$ cat src/rtl/vote_tally.sv
// vote_tally: session-based N-voter threshold voter with one-vote-per-voter enforcement and timeout
module vote_tally #(
  parameter int N = 3,
  parameter int TIMEOUT = 16,
  localparam int CW = $clog2(N + 1)
) (
  input  logic          clk,
  input  logic          rst,
  input  logic          start,
  input  logic [CW-1:0] threshold,
  input  logic [N-1:0]  ballot_en,
  input  logic [N-1:0]  ballot_val,
  output logic          busy,
  output logic          done,
  output logic          pass,
  output logic          timed_out,
  output logic [CW-1:0] yes_count,
  output logic [CW-1:0] no_count,
  output logic [CW-1:0] abstain_count
);
  localparam int TW = $clog2(TIMEOUT + 1);
  typedef enum logic [1:0] {IDLE, COLLECT, DONE} state_t;
  state_t state;
  logic [CW-1:0] thr, yes_cnt, no_cnt, y_add, n_add, y_nxt, n_nxt;
  logic [N-1:0] voted, acc, voted_nxt;
  logic [TW-1:0] timer;
  logic all_in, tmo;
  always_comb begin
    acc = ballot_en & ~voted;
    voted_nxt = voted | acc;
    y_add = '0;
    n_add = '0;
    for (int i = 0; i < N; i++) begin
      y_add = y_add + CW'(acc[i] & ballot_val[i]);
      n_add = n_add + CW'(acc[i] & ~ballot_val[i]);
    end
    y_nxt = yes_cnt + y_add;
    n_nxt = no_cnt + n_add;
    all_in = &voted_nxt;
    tmo = timer == TW'(TIMEOUT - 1);
  end
  always_ff @(posedge clk) begin
    if (rst) begin
      state <= IDLE;
      busy <= 1'b0;
      done <= 1'b0;
      pass <= 1'b0;
      timed_out <= 1'b0;
      yes_count <= '0;
      no_count <= '0;
      abstain_count <= '0;
      thr <= '0;
      voted <= '0;
      yes_cnt <= '0;
      no_cnt <= '0;
      timer <= '0;
    end else begin
      case (state)
        IDLE: begin
          done <= 1'b0;
          if (start) begin
            state <= COLLECT;
            busy <= 1'b1;
            thr <= threshold;
            voted <= '0;
            yes_cnt <= '0;
            no_cnt <= '0;
            timer <= '0;
          end
        end
        COLLECT: begin
          voted <= voted_nxt;
          yes_cnt <= y_nxt;
          no_cnt <= n_nxt;
          timer <= timer + 1'b1;
          if (all_in || tmo) begin
            state <= DONE;
            done <= 1'b1;
            pass <= y_nxt >= thr;
            timed_out <= !all_in;
            yes_count <= y_nxt;
            no_count <= n_nxt;
            abstain_count <= CW'(N) - y_nxt - n_nxt;
          end
        end
        DONE: begin
          state <= IDLE;
          done <= 1'b0;
          busy <= 1'b0;
        end
        default: state <= IDLE;
      endcase
    end
  end
endmodule

$ cat config.mk
export PLATFORM = ihp-sg13g2
export DESIGN_NAME = vote_tally
export DESIGN_NICKNAME = d
export VERILOG_FILES = /design/src/rtl/vote_tally.sv
export SDC_FILE = /design/constraint.sdc
export NUM_CORES = 1
export LEC_CHECK = 0
export BUFFER_PORTS_ARGS = -buffer_cell sg13g2_buf_2
export CAP_MARGIN = 20
export CELL_PAD_IN_SITES_DETAIL_PLACEMENT = 0
export CELL_PAD_IN_SITES_GLOBAL_PLACEMENT = 2
export CORE_ASPECT_RATIO = 0.6
export CORE_MARGIN = 30
export CORE_UTILIZATION = 40
export DETAILED_ROUTE_END_ITERATION = 7
export PLACE_DENSITY_LB_ADDON = 0.1
export SLEW_MARGIN = 20
export SYNTH_ARGS = -nofsm -noshare
export SYNTH_HDL_FRONTEND = slang
export SYNTH_SLANG_ARGS = --single-unit
$ cat constraint.sdc
create_clock -name clk -period 2 [get_ports clk]
set_input_delay 0.4 -clock clk [delete_from_list [all_inputs] [get_ports clk]]
set_output_delay 0.4 -clock clk [all_outputs]
set_load 0.01 [all_outputs]
# --- After elaboration in Yosys (flattened, before gate mapping) ---
# Index checks and enable logic that the tools add are counted.
totals:
  reg_bits: 26
  latchBits: 0
  ram_bits: 0
  mem_bits_ro: 0
  wordCells: 68
  mem_count: 0
classes:
  add_sub_neg: 9
  mul: 0
  n_div: 0
  order_cmp: 1
  eq_ne: 5
  shifts: 0
  mux: 14
  bitwise: 12
  reduce_logical: 14
op_table:
  columns: ["operator", "count"]
  rows:
  - ["one-hot mux 2 bit (2 select lines)", 3]
  - ["AND reduction 2 bit", 6]
  - ["one-hot mux 5 bit (2 select lines)", 1]
  - ["adder 2 bit", 4]
  - ["AND 1 x 2 -> 2 bit", 3]
  - ["two-way mux 2 bit", 3]
  - ["NOT 1 -> 2 bit", 3]
  - ["one-hot mux 3 bit (2 select lines)", 1]
  - ["nonzero test 2 bit", 3]
  - ["adder 5 x 1 -> 5 bit (second input constant)", 1]
  - ["equality test 5 x 4 -> 1 bit (second input constant)", 1]
  - ["two-way mux 5 bit", 1]
  - ["inequality test 2 bit (second input constant)", 2]
  - ["one-hot mux 1 bit (2 select lines)", 2]
  - ["AND 1 bit", 3]
  - ["AND 3 bit", 1]
  - ["two-way mux 3 bit", 1]
  - ["NOT 3 bit", 1]
  - ["bitwise OR 3 bit", 1]
  - ["AND reduction 3 bit", 1]
  - ["adder 1 x 1 -> 2 bit", 1]
  - ["adder 2 x 1 -> 2 bit", 1]
  - ["equality test 2 x 1 -> 1 bit (second input constant)", 1]
  - ["equality test 2 bit (second input constant)", 1]
  - ["other kinds (8)", 9]

# --- Longest topological paths before layout ---
# Gate-level depths: netlist (run 1).
depth:
  word_depth: 8
  ltp_mapped: 8
  depth_no_buf: 8

# --- Worst setup path after synthesis (run 1) ---
# No wires, ideal clock.
synth_timing:
  path_kind: "input port to flip-flop"
  from: "input port ballot_en[0]"
  to: "register abstain_count[1]"
  setup_time_ns: 0.125
  t_arrival_ns: 1.252
  path_slack_ns: 0.623
  path_stages: 8
  cell_sequence: "nor2b_2 > nor2b_2 > nor3_2 > nor4_2 > xnor2_1 > xnor2_1 > xnor2_1 > a21oi_1"
synth_between:
  elab_chain_len: 7
synth_rtl:
  columns: ["item", "line", "rtl"]
  rows:
  - ["start, declared", "11", "input logic [N-1:0] ballot_en,"]
  - ["AND 3 bit *", "29", "acc = ballot_en & ~voted;"]
  - ["AND 1 bit", "34", "y_add = y_add + CW'(acc[i] & ballot_val[i]);"]
  - ["adder 1 x 1 -> 2 bit", "34", null]
  - ["adder 2 x 1 -> 2 bit", "34", null]
  - ["adder 2 bit", "37", "y_nxt = yes_cnt + y_add;"]
  - ["subtractor 2 bit (2 in a row)", "83", "abstain_count <= CW'(N) - y_nxt - n_nxt;"]
  - ["end signal, assigned", "83", null]
  - ["end, declared", "19", "output logic [CW-1:0] abstain_count"]
# Every way passes the cells marked *; elsewhere a longest branch is shown, timed or not.
# A chain may end at the register's enable or synchronous reset.

# --- Worst setup path after layout (run 1) ---
# Same ends and word-level chain as after synthesis.

==> impl_metrics.ini, run 1 <==
[outcome]
status = finished, final reports clean

[routing]
drt-initial-drc-count = 85
drt_pass1_iterations = 4
vias_per_cell = 5.49
route.detailed.drc = 0
via_count = 1192
wire_per_inst_um = 22.0
wl_mm = 4.78
ant_nets = 0

[setup_path]
cp_data_required_time_ps = 2070
critPathLaunchType = input port
cp_max_fo = 4
worstPathArrival_ps = 1510
worst_setup_path_end_kind = register
crit_type = in2reg

[logic_synthesis]
synth-seq-cells = 26
synth-seq-area-share_pct = 49.0
synthCells = 165
synth_area_leaders = dfrbpq_1 (49%), nor2_1 (9.5%), xnor2_1 (6.1%), a21oi_1 (5.2%), a22oi_1 (4.6%)
synth_warnings = 1
syn_area_per_cell_um2 = 15.7
syn_area_um2 = 2600
synthDistinctLibCells = 26
synth_top_area_share_pct = 49.0
yosys.area.top_type = dfrbpq_1

[grt]
grt_max_degree = 9
first_global_vias = 1312
grt_overflow = 0
grt_usage_pct = 3.27
antenna_found_initial = 0
grt_pass1_wl_mm = 7.53

[sta]
rsz0062_at_grt = false
setup_violations = 0
finalSetupTns_ps = 0
slew_headroom_pct = 86.2
drv_fanout = 0
max_freq_ghz = 0.693
fin_crit_sh_pct = 72.2
clock_skew_ps = 2.15
period_minus_slack_ps = 1440
slew_viol_final = 0
tightest_slew_ps = 346
finalHoldViolCount = 0

[clock_network]
postCtsSetupRepairBufs = 0
ctsHoldBuffers = 0
cts_buffer_depth = 2
htreeDepth = 2
cts_tree = done
cts.sinks = 26
cts-root-buf = buf_4
postCtsResizedCells = 0
clk_pin_slew_ps = 50
cts_buffers = 5
clk_latency_ps = 190

[power]
irDropWorstVdd_uv = 7480
p_leak_nw = 211
p_per_area_nw_per_um2 = 352

[placement]
portBuffers = 20
place.gp.congestion = 0.476
hpwlAfterDp_mm = 3.85
place_area_um2 = 2960

[floorplanning]
die-area_um2 = 20100
die_y_um = 122
rows = 16
fp.coreArea_um2 = 6270
taps = 0
die_x_um = 164
pin_count = 21
start_util_pct = 41.4

[layout]
antennaDiodeCount = 0
fillers = 380
layout_common_cells = nor2_1 (34), dfrbpq_1 (26), tiehi (26)
syn2layout_area_growth_pct = 17.2
drive_gt1_share_pct = 15.7
finish.instance_area_um2 = 3040
final_common_cell = nor2_1
nNetsFinal = 228

[hold_path]
hp-class = reg2reg

[run]
maxCapViolations = 0
[power breakdown]
part | internal, mW | switching, mW | total (mW)
combinational | 0.0526 | 0.0747 | 0.127
sequential | 0.725 | 0.0114 | 0.736
clock | 0.0956 | 0.113 | 0.208
total | 0.873 | 0.199 | 1.07
[layout make-up]
cell class | instances | area, µm² | area share [%]
Clock buffer | 5 | 72.6 | 2.38
Clock inverter | 2 | 10.9 | 0.358
Inverter | 7 | 38.1 | 1.25
Multi-Input combinational cell | 125 | 1240 | 40.6
Sequential cell | 26 | 1270 | 41.8
Tie cell | 26 | 189 | 6.20
Timing Repair Buffer | 26 | 225 | 7.39
[metal layers]
metal | track usage [%] | wire length (µm) | up-vias
Metal3 | 6.57 | 2540 | 2
Metal1 | - | - | 660
Metal4 | 0 | 8 | 0
Metal2 | 6.47 | 2230 | 530
Metal5 | 0 | 0 | -
[per-stage QoR]
| step | setup slack [ps] | power [mW] | util, % | instances | hold WS [ps] |
|---|---|---|---|---|---|
| detailed placement | 338 | 0.873 | 47.2 | 210 | 281 |
| CTS | 540 | 1.08 | 48.6 | 217 | 295 |
| global placement | 363 | 0.872 | 47.2 | 210 | 276 |
| global route | 444 | 1.11 | 48.6 | 217 | 318 |
| floorplan | 623 | 0.836 | - | 190 | 281 |
| finish | 556 | 1.07 | 48.6 | 217 | 290 |
[worst paths after layout]
path,startpoint,end,slack [ps],depth (start not counted)
worst min-delay path,timed_out$_SDFFE_PP0P_,timed_out$_SDFFE_PP0P_,290,2
worst max register to register,state[0]$_SDFFE_PP0P_,yes_count[0]$_SDFFE_PP0P_,590,6
worst max-delay path,ballot_en[0],abstain_count[1]$_SDFFE_PP0P_,560,9
worst min register to register,timed_out$_SDFFE_PP0P_,timed_out$_SDFFE_PP0P_,290,2
[synthesized netlist by cell type (all sizes together)]
master / count
nor2: 36
dfrbpq: 26
a21oi: 15
a22oi: 11
nor3: 11
xnor2: 11
inv: 7
a21o: 6
buf: 6
nand2: 6
nor2b: 6
o21ai: 6
nand2b: 4
and2: 3
and3: 2
nand3: 2
nand3b: 2
nor4: 2
nand4: 1
tiehi: 1
xor2: 1
[state kept, by name (all words and copies together), names as in the netlist, 2 cells and up]
signal         cells
yes_count          2
no_count           2
timer              5
voted              3
state              2
yes_cnt            2
thr                2
abstain_count      2
no_cnt             2
[kinds of logic after synthesis]
| group | Yosys count | share of synthesized area [%] |
|---|---|---|
| xor+xnor | 12 | 6.70 |
| flops | 26 | 49.0 |
| compound gates | 38 | 14.9 |
| other cells | 1 | 0.279 |
| buf+inv | 13 | 3.14 |
| simple gates | 75 | 26.0 |
[critical path, stage by stage]
cell and delay, ps:
buf_2 70, nor2b_2 110, nor2b_2 160, nor3_2 70
nor4_2 180, xnor2_1 190, xnor2_1 130, xnor2_1 120
a21oi_1 100
No activity file was read; power rests on OpenSTA's default activity.
==> inputs of run 2 (changes only) <==
CORE_UTILIZATION = 34   (was 40)
clock period = 1.2 ns   (was 2 ns; I/O delays follow)
==> run 2 against run 1 <==
Net effect:
- the run now ends with negative setup slack unresolved
- largest power group unchanged
- critical endpoint is now pass$_SDFFE_PP0P_
- first-iteration DRC count is 69% lower
- design area is 8.6% higher
- count of clock-buffer cells in the layout stayed put
==> impl_metrics.ini, run 2 (same netlist as run 1, synthesis figures left out) <==
[clock_network]
cts-root-buf = buf_4
cts.sinks = 26
clk_latency_ps = 190
cts_buffers = 5
cts_buffer_depth = 2
htreeDepth = 2
cts_tree = done
clk_pin_slew_ps = 50

[setup_path]
worstPathArrival_ps = 1320
cp_num_buf_inv = 1
cp_slowest_cell = dfrbpq_2
cpPeakStageDelay_ps = 200
path_cells = nand3b_1, buf_2, nor2_2, and3_1, nor3_2, xnor2_1, o21ai_1, nor2_1, nor3_1
reg2regPathDepth = 9
cp_data_required_time_ps = 1270
crit_type = reg2reg
crit_family = simple AND/OR/NAND/NOR gates
cp_max_fo = 5
critical_path_depth = 9
critPathLaunchType = register
worst_setup_path_end_kind = register

[layout]
syn2layout_area_growth_pct = 27.2
top_register = timer
largest_register_ffs = 5
reg.largest.list = timer (5), voted (3)
layout_common_cells = nor2_1 (33), buf_1 (31), tiehi (26)
nNetsFinal = 258
multi_input_area_um2 = 1270
finish.instance_area_um2 = 3310
drive_gt1_share_pct = 18.6
fillers = 464
antennaDiodeCount = 0
final_common_cell = nor2_1
seq_area_um2 = 1280
utilization_pct = 45.8
final_cells = 247

[routing]
ant_nets = 0
drt-initial-drc-count = 26
route.detailed.drc = 0
via_count = 1274
wl_mm = 4.92
wire_per_inst_um = 19.9
vias_per_cell = 5.16
drt_pass1_iterations = 4

[placement]
place_inst = 237
place_area_um2 = 3160
portBuffers = 20
hpwlAfterDp_mm = 4.07
place_ws_ps = -201
place.gp.congestion = 0.497

[outcome]
status = complete, but fails checks
violations = negative setup slack

[hold_path]
min_path_cells = 3
hp-class = in2reg

[sta]
drv_fanout = 0
layout_setup_ws_ps = -54.5
slew_viol_final = 0
fin_crit_sh_pct = 105
tightest_slew_ps = 275
finalSetupTns_ps = -155
slew_headroom_pct = 89.0
max_freq_ghz = 0.797
clock_skew_ps = 3.03
period_minus_slack_ps = 1250
finalHoldViolCount = 0
setup_violations = 3
rsz0062_at_grt = true

[power]
irDropWorstVdd_uv = 11300
power.switching_mw = 0.345
power_switching_share_pct = 18.8
p_leak_nw = 253
p_comb_share_pct = 14.1
sequentialPowerShare_pct = 66.9
p_clk_share_pct = 19.1
internal-power_mw = 1.49
p_per_area_nw_per_um2 = 555

[grt]
grt_usage_pct = 3.11
grt_pass1_wl_mm = 7.87
grt_max_degree = 9
antenna_found_initial = 0
first_global_vias = 1359
grt_overflow = 0

[floorplanning]
die_y_um = 128
die_x_um = 173
rows = 17
pin_count = 21
die-area_um2 = 22100
start_util_pct = 36.0
fp.coreArea_um2 = 7220
taps = 0

[run]
maxCapViolations = 0
==> run 2: cell types whose count changed in the layout (fill, tap and decap cells not counted) <==
cell and change:
nor2_2 +1, nor2_1 -1, buf_1 +25, dfrbpq_2 +2
nand2b_1 -1, nand2b_2 +1, buf_2 +5, nor3_1 -3
nor3_2 +3, dfrbpq_1 -2
==> run 2: routing by layer <==
metal / track usage [%] / wire (µm) / vias to the layer above
Metal1: - / - / 721
Metal4: 0 / 29 / 0
Metal5: 0 / 0 / -
Metal2: 6.40 / 2310 / 547
Metal3: 6.05 / 2590 / 6
==> run 2: tightest hold or removal path, stage by stage <==
cell     delay (ps)
buf_2            60
nand2_1          30
a21oi_1          50
==> run 2: timing repair <==
action	4_1_cts	5_1_grt
setup buffers	4	2
pin swaps	11	10
gates resized for setup	3	8
hold buffers	0	0
setup endpoints to repair	7	10
==> run 2: cell type report <==
type | count | area share (%)
Clock buffer | 5 | 2.20
Clock inverter | 2 | 0.329
Inverter | 7 | 1.15
Multi-Input combinational cell | 125 | 38.3
Sequential cell | 26 | 38.6
Tie cell | 26 | 5.71
Timing Repair Buffer | 56 | 13.7
==> run 2: path summary, 6_finish.rpt <==
kind / to / slack, ps / start
hold / removal: thr[0]$_SDFFE_PP0P_ / 210 / threshold[0]
hold reg to reg: timed_out$_SDFFE_PP0P_ / 290 / timed_out$_SDFFE_PP0P_
setup reg to reg: pass$_SDFFE_PP0P_ / -50 / voted[1]$_SDFFE_PP0P_
setup / recovery: pass$_SDFFE_PP0P_ / -50 / voted[1]$_SDFFE_PP0P_
==> run 2: power groups by stage <==
stage | Sequential [mW] | Clock, mW | Combinational (mW)
final | 1.23 | 0.350 | 0.258
after global routing | 1.23 | 0.399 | 0.291
after CTS | 1.22 | 0.367 | 0.256
after detailed placement | 1.24 | 0 | 0.246
after global placement | 1.24 | 0 | 0.246
after floorplan | 1.24 | 0 | 0.153
==> run 2: per-stage QoR <==
step                      hold WS [ps]  total power [mW]
final                              212              1.83
after detailed placement           277              1.49
after CTS                          207              1.85
after global routing               211              1.92
after floorplan                    281              1.39
after global placement             274              1.49
==> inputs of run 3 (changes only) <==
PLACE_DENSITY = 0.79   (was default)
PLACE_DENSITY_LB_ADDON = default   (was 0.1)
==> run 3 against run 2 <==
Net effect:
- non-clock buffer count increased by 5
- setup slack is essentially flat
- combinational power rose by 6%
- sequential share of layout area shrank 0.95 points
- clock power grew 2%
- die area did not move
- highest routed layer unchanged
- the run still ends with negative setup slack unresolved
- critical path depth grew 1
- largest power group unchanged
==> impl_metrics.ini, run 3 (same netlist as run 1, synthesis figures left out) <==
[power]
power.switching_mw = 0.364
p_per_area_nw_per_um2 = 548
power_switching_share_pct = 19.6
internal-power_mw = 1.49
irDropWorstVdd_uv = 4870
sequentialPowerShare_pct = 66.0
p_leak_nw = 249
power_mw = 1.86
p_clk_share_pct = 19.3
p_comb_share_pct = 14.7

[floorplanning]
rows = 17
start_util_pct = 36.0
taps = 0
pin_count = 21
die_y_um = 128
fp.coreArea_um2 = 7220
die-area_um2 = 22100
die_x_um = 173

[layout]
drive_gt1_share_pct = 22.2
syn2layout_area_growth_pct = 30.4
antennaDiodeCount = 0
reg.largest.list = timer (5), voted (3)
top_register = timer
final_common_cell = buf_1
layout_common_cells = buf_1 (35), nor2_1 (27), tiehi (26)
nNetsFinal = 263
largest_register_ffs = 5

[sta]
slew_viol_final = 0
tightest_slew_ps = 184
rsz0062_at_grt = true
max_freq_ghz = 0.797
setup_violations = 5
fin_crit_sh_pct = 105
drv_fanout = 0
layout_setup_ws_ps = -54.3
slew_headroom_pct = 92.6
period_minus_slack_ps = 1250
finalHoldViolCount = 0
clock_skew_ps = 3.77

[routing]
route.detailed.drc = 0
drt-initial-drc-count = 52
drt_pass1_iterations = 4
wl_metal2_mm = 2.71
vias_per_cell = 5.23
wl_mm = 5.44
metal3_length_mm = 2.72
ant_nets = 0
wl_metal4_um = 8
via_count = 1317
wire_per_inst_um = 21.6

[run]
maxCapViolations = 0

[setup_path]
cp_data_required_time_ps = 1280
critPathLaunchType = register
ff2ff_setup_slack_ps = -50
worst_setup_path_end_kind = register
worstPathArrival_ps = 1340
cp_max_fo = 4
crit_type = reg2reg

[placement]
place_ws_ps = -244
hpwlAfterDp_mm = 4.38
portBuffers = 20
place.gp.congestion = 0.495

[clock_network]
cts.sinks = 26
htreeDepth = 2
cts_buffer_depth = 2
cts_tree = done
clk_pin_slew_ps = 50
cts-root-buf = buf_4
cts_buffers = 5
clk_latency_ps = 200

[grt]
grt_usage_pct = 3.35
antenna_found_initial = 0
first_global_vias = 1405
grt_max_degree = 9
grt_pass1_wl_mm = 8.42
grt_overflow = 0

[outcome]
status = complete, but fails checks
violations = negative setup slack

[hold_path]
hp-class = in2reg
-- run 3: changes by cell type in the layout (fill, tap and decap cells not counted), sizes merged --
cell	previous run	this run
buf	61	66
-- run 3: per-layer routing --
| layer | vias to the layer above | global-route usage [%] | part of all wire [%] |
|---|---|---|---|
| Metal5 | - | 0 | 0 |
| Metal4 | 0 | 0 | 0.15 |
| Metal3 | 2 | 6.07 | 50 |
| Metal1 | 729 | - | - |
| Metal2 | 586 | 7.49 | 50 |
-- run 3: worst max-delay path: stages, from the launching register on --
cell      delay [ps]
dfrbpq_2         200
nand3b_1         170
buf_1            110
xnor2_1          100
xnor2_1          100
buf_2            110
buf_2             90
xnor2_1          100
nor2_1            70
a21oi_1           40
nor2_1            50
-- run 3: what timing repair did --
item / in CTS / in global routing
endpoints found under the setup margin: 7 / 10
pin swaps: 9 / 11
cloned: 0 / 0
gates resized for setup: 5 / 13
hold endpoints to repair: 0 / 0
hold buffers: 0 / 0
setup buffers: 4 / 3
-- run 3: path summary, 6_finish.rpt --
kind | startpoint | end | depth (start not counted)
max | voted[2]$_SDFFE_PP0P_ | abstain_count[0]$_SDFFE_PP0P_ | 10
min | threshold[1] | thr[1]$_SDFFE_PP0P_ | 3
max reg2reg | voted[2]$_SDFFE_PP0P_ | abstain_count[0]$_SDFFE_PP0P_ | 10
min reg2reg | timed_out$_SDFFE_PP0P_ | timed_out$_SDFFE_PP0P_ | 2
-- run 3: layout make-up --
class	instances	area [µm²]
fillers	462	3830
multi-input cells	125	1300
flip-flops and latches	26	1280
repair buffers	61	501
tie cells	26	189
clock buffers	5	72.6
inverters	7	39.9
clock inverters	2	10.9
-- run 3: power by group through the flow --
stage / registers (mW) / clock network [mW] / logic, mW
after global routing: 1.23 / 0.401 / 0.304
after global placement: 1.24 / 0 / 0.243
after detailed placement: 1.24 / 0 / 0.248
final: 1.23 / 0.358 / 0.273
after floorplan: 1.24 / 0 / 0.153
after CTS: 1.22 / 0.374 / 0.264
-- run 3: per-stage QoR --
stage / instances / cell area, µm² / util [%] / TNS [ps] / hold slack, ps
after global placement: 238 / 3180 / 44.0 / -1170 / 279
after floorplan: 190 / 2780 / - / 0 / 281
final: 252 / 3390 / 47.0 / -158 / 214
after global routing: 252 / 3390 / 47.0 / -866 / 216
after detailed placement: 238 / 3180 / 44.0 / -1490 / 292
after CTS: 249 / 3310 / 45.9 / -117 / 209
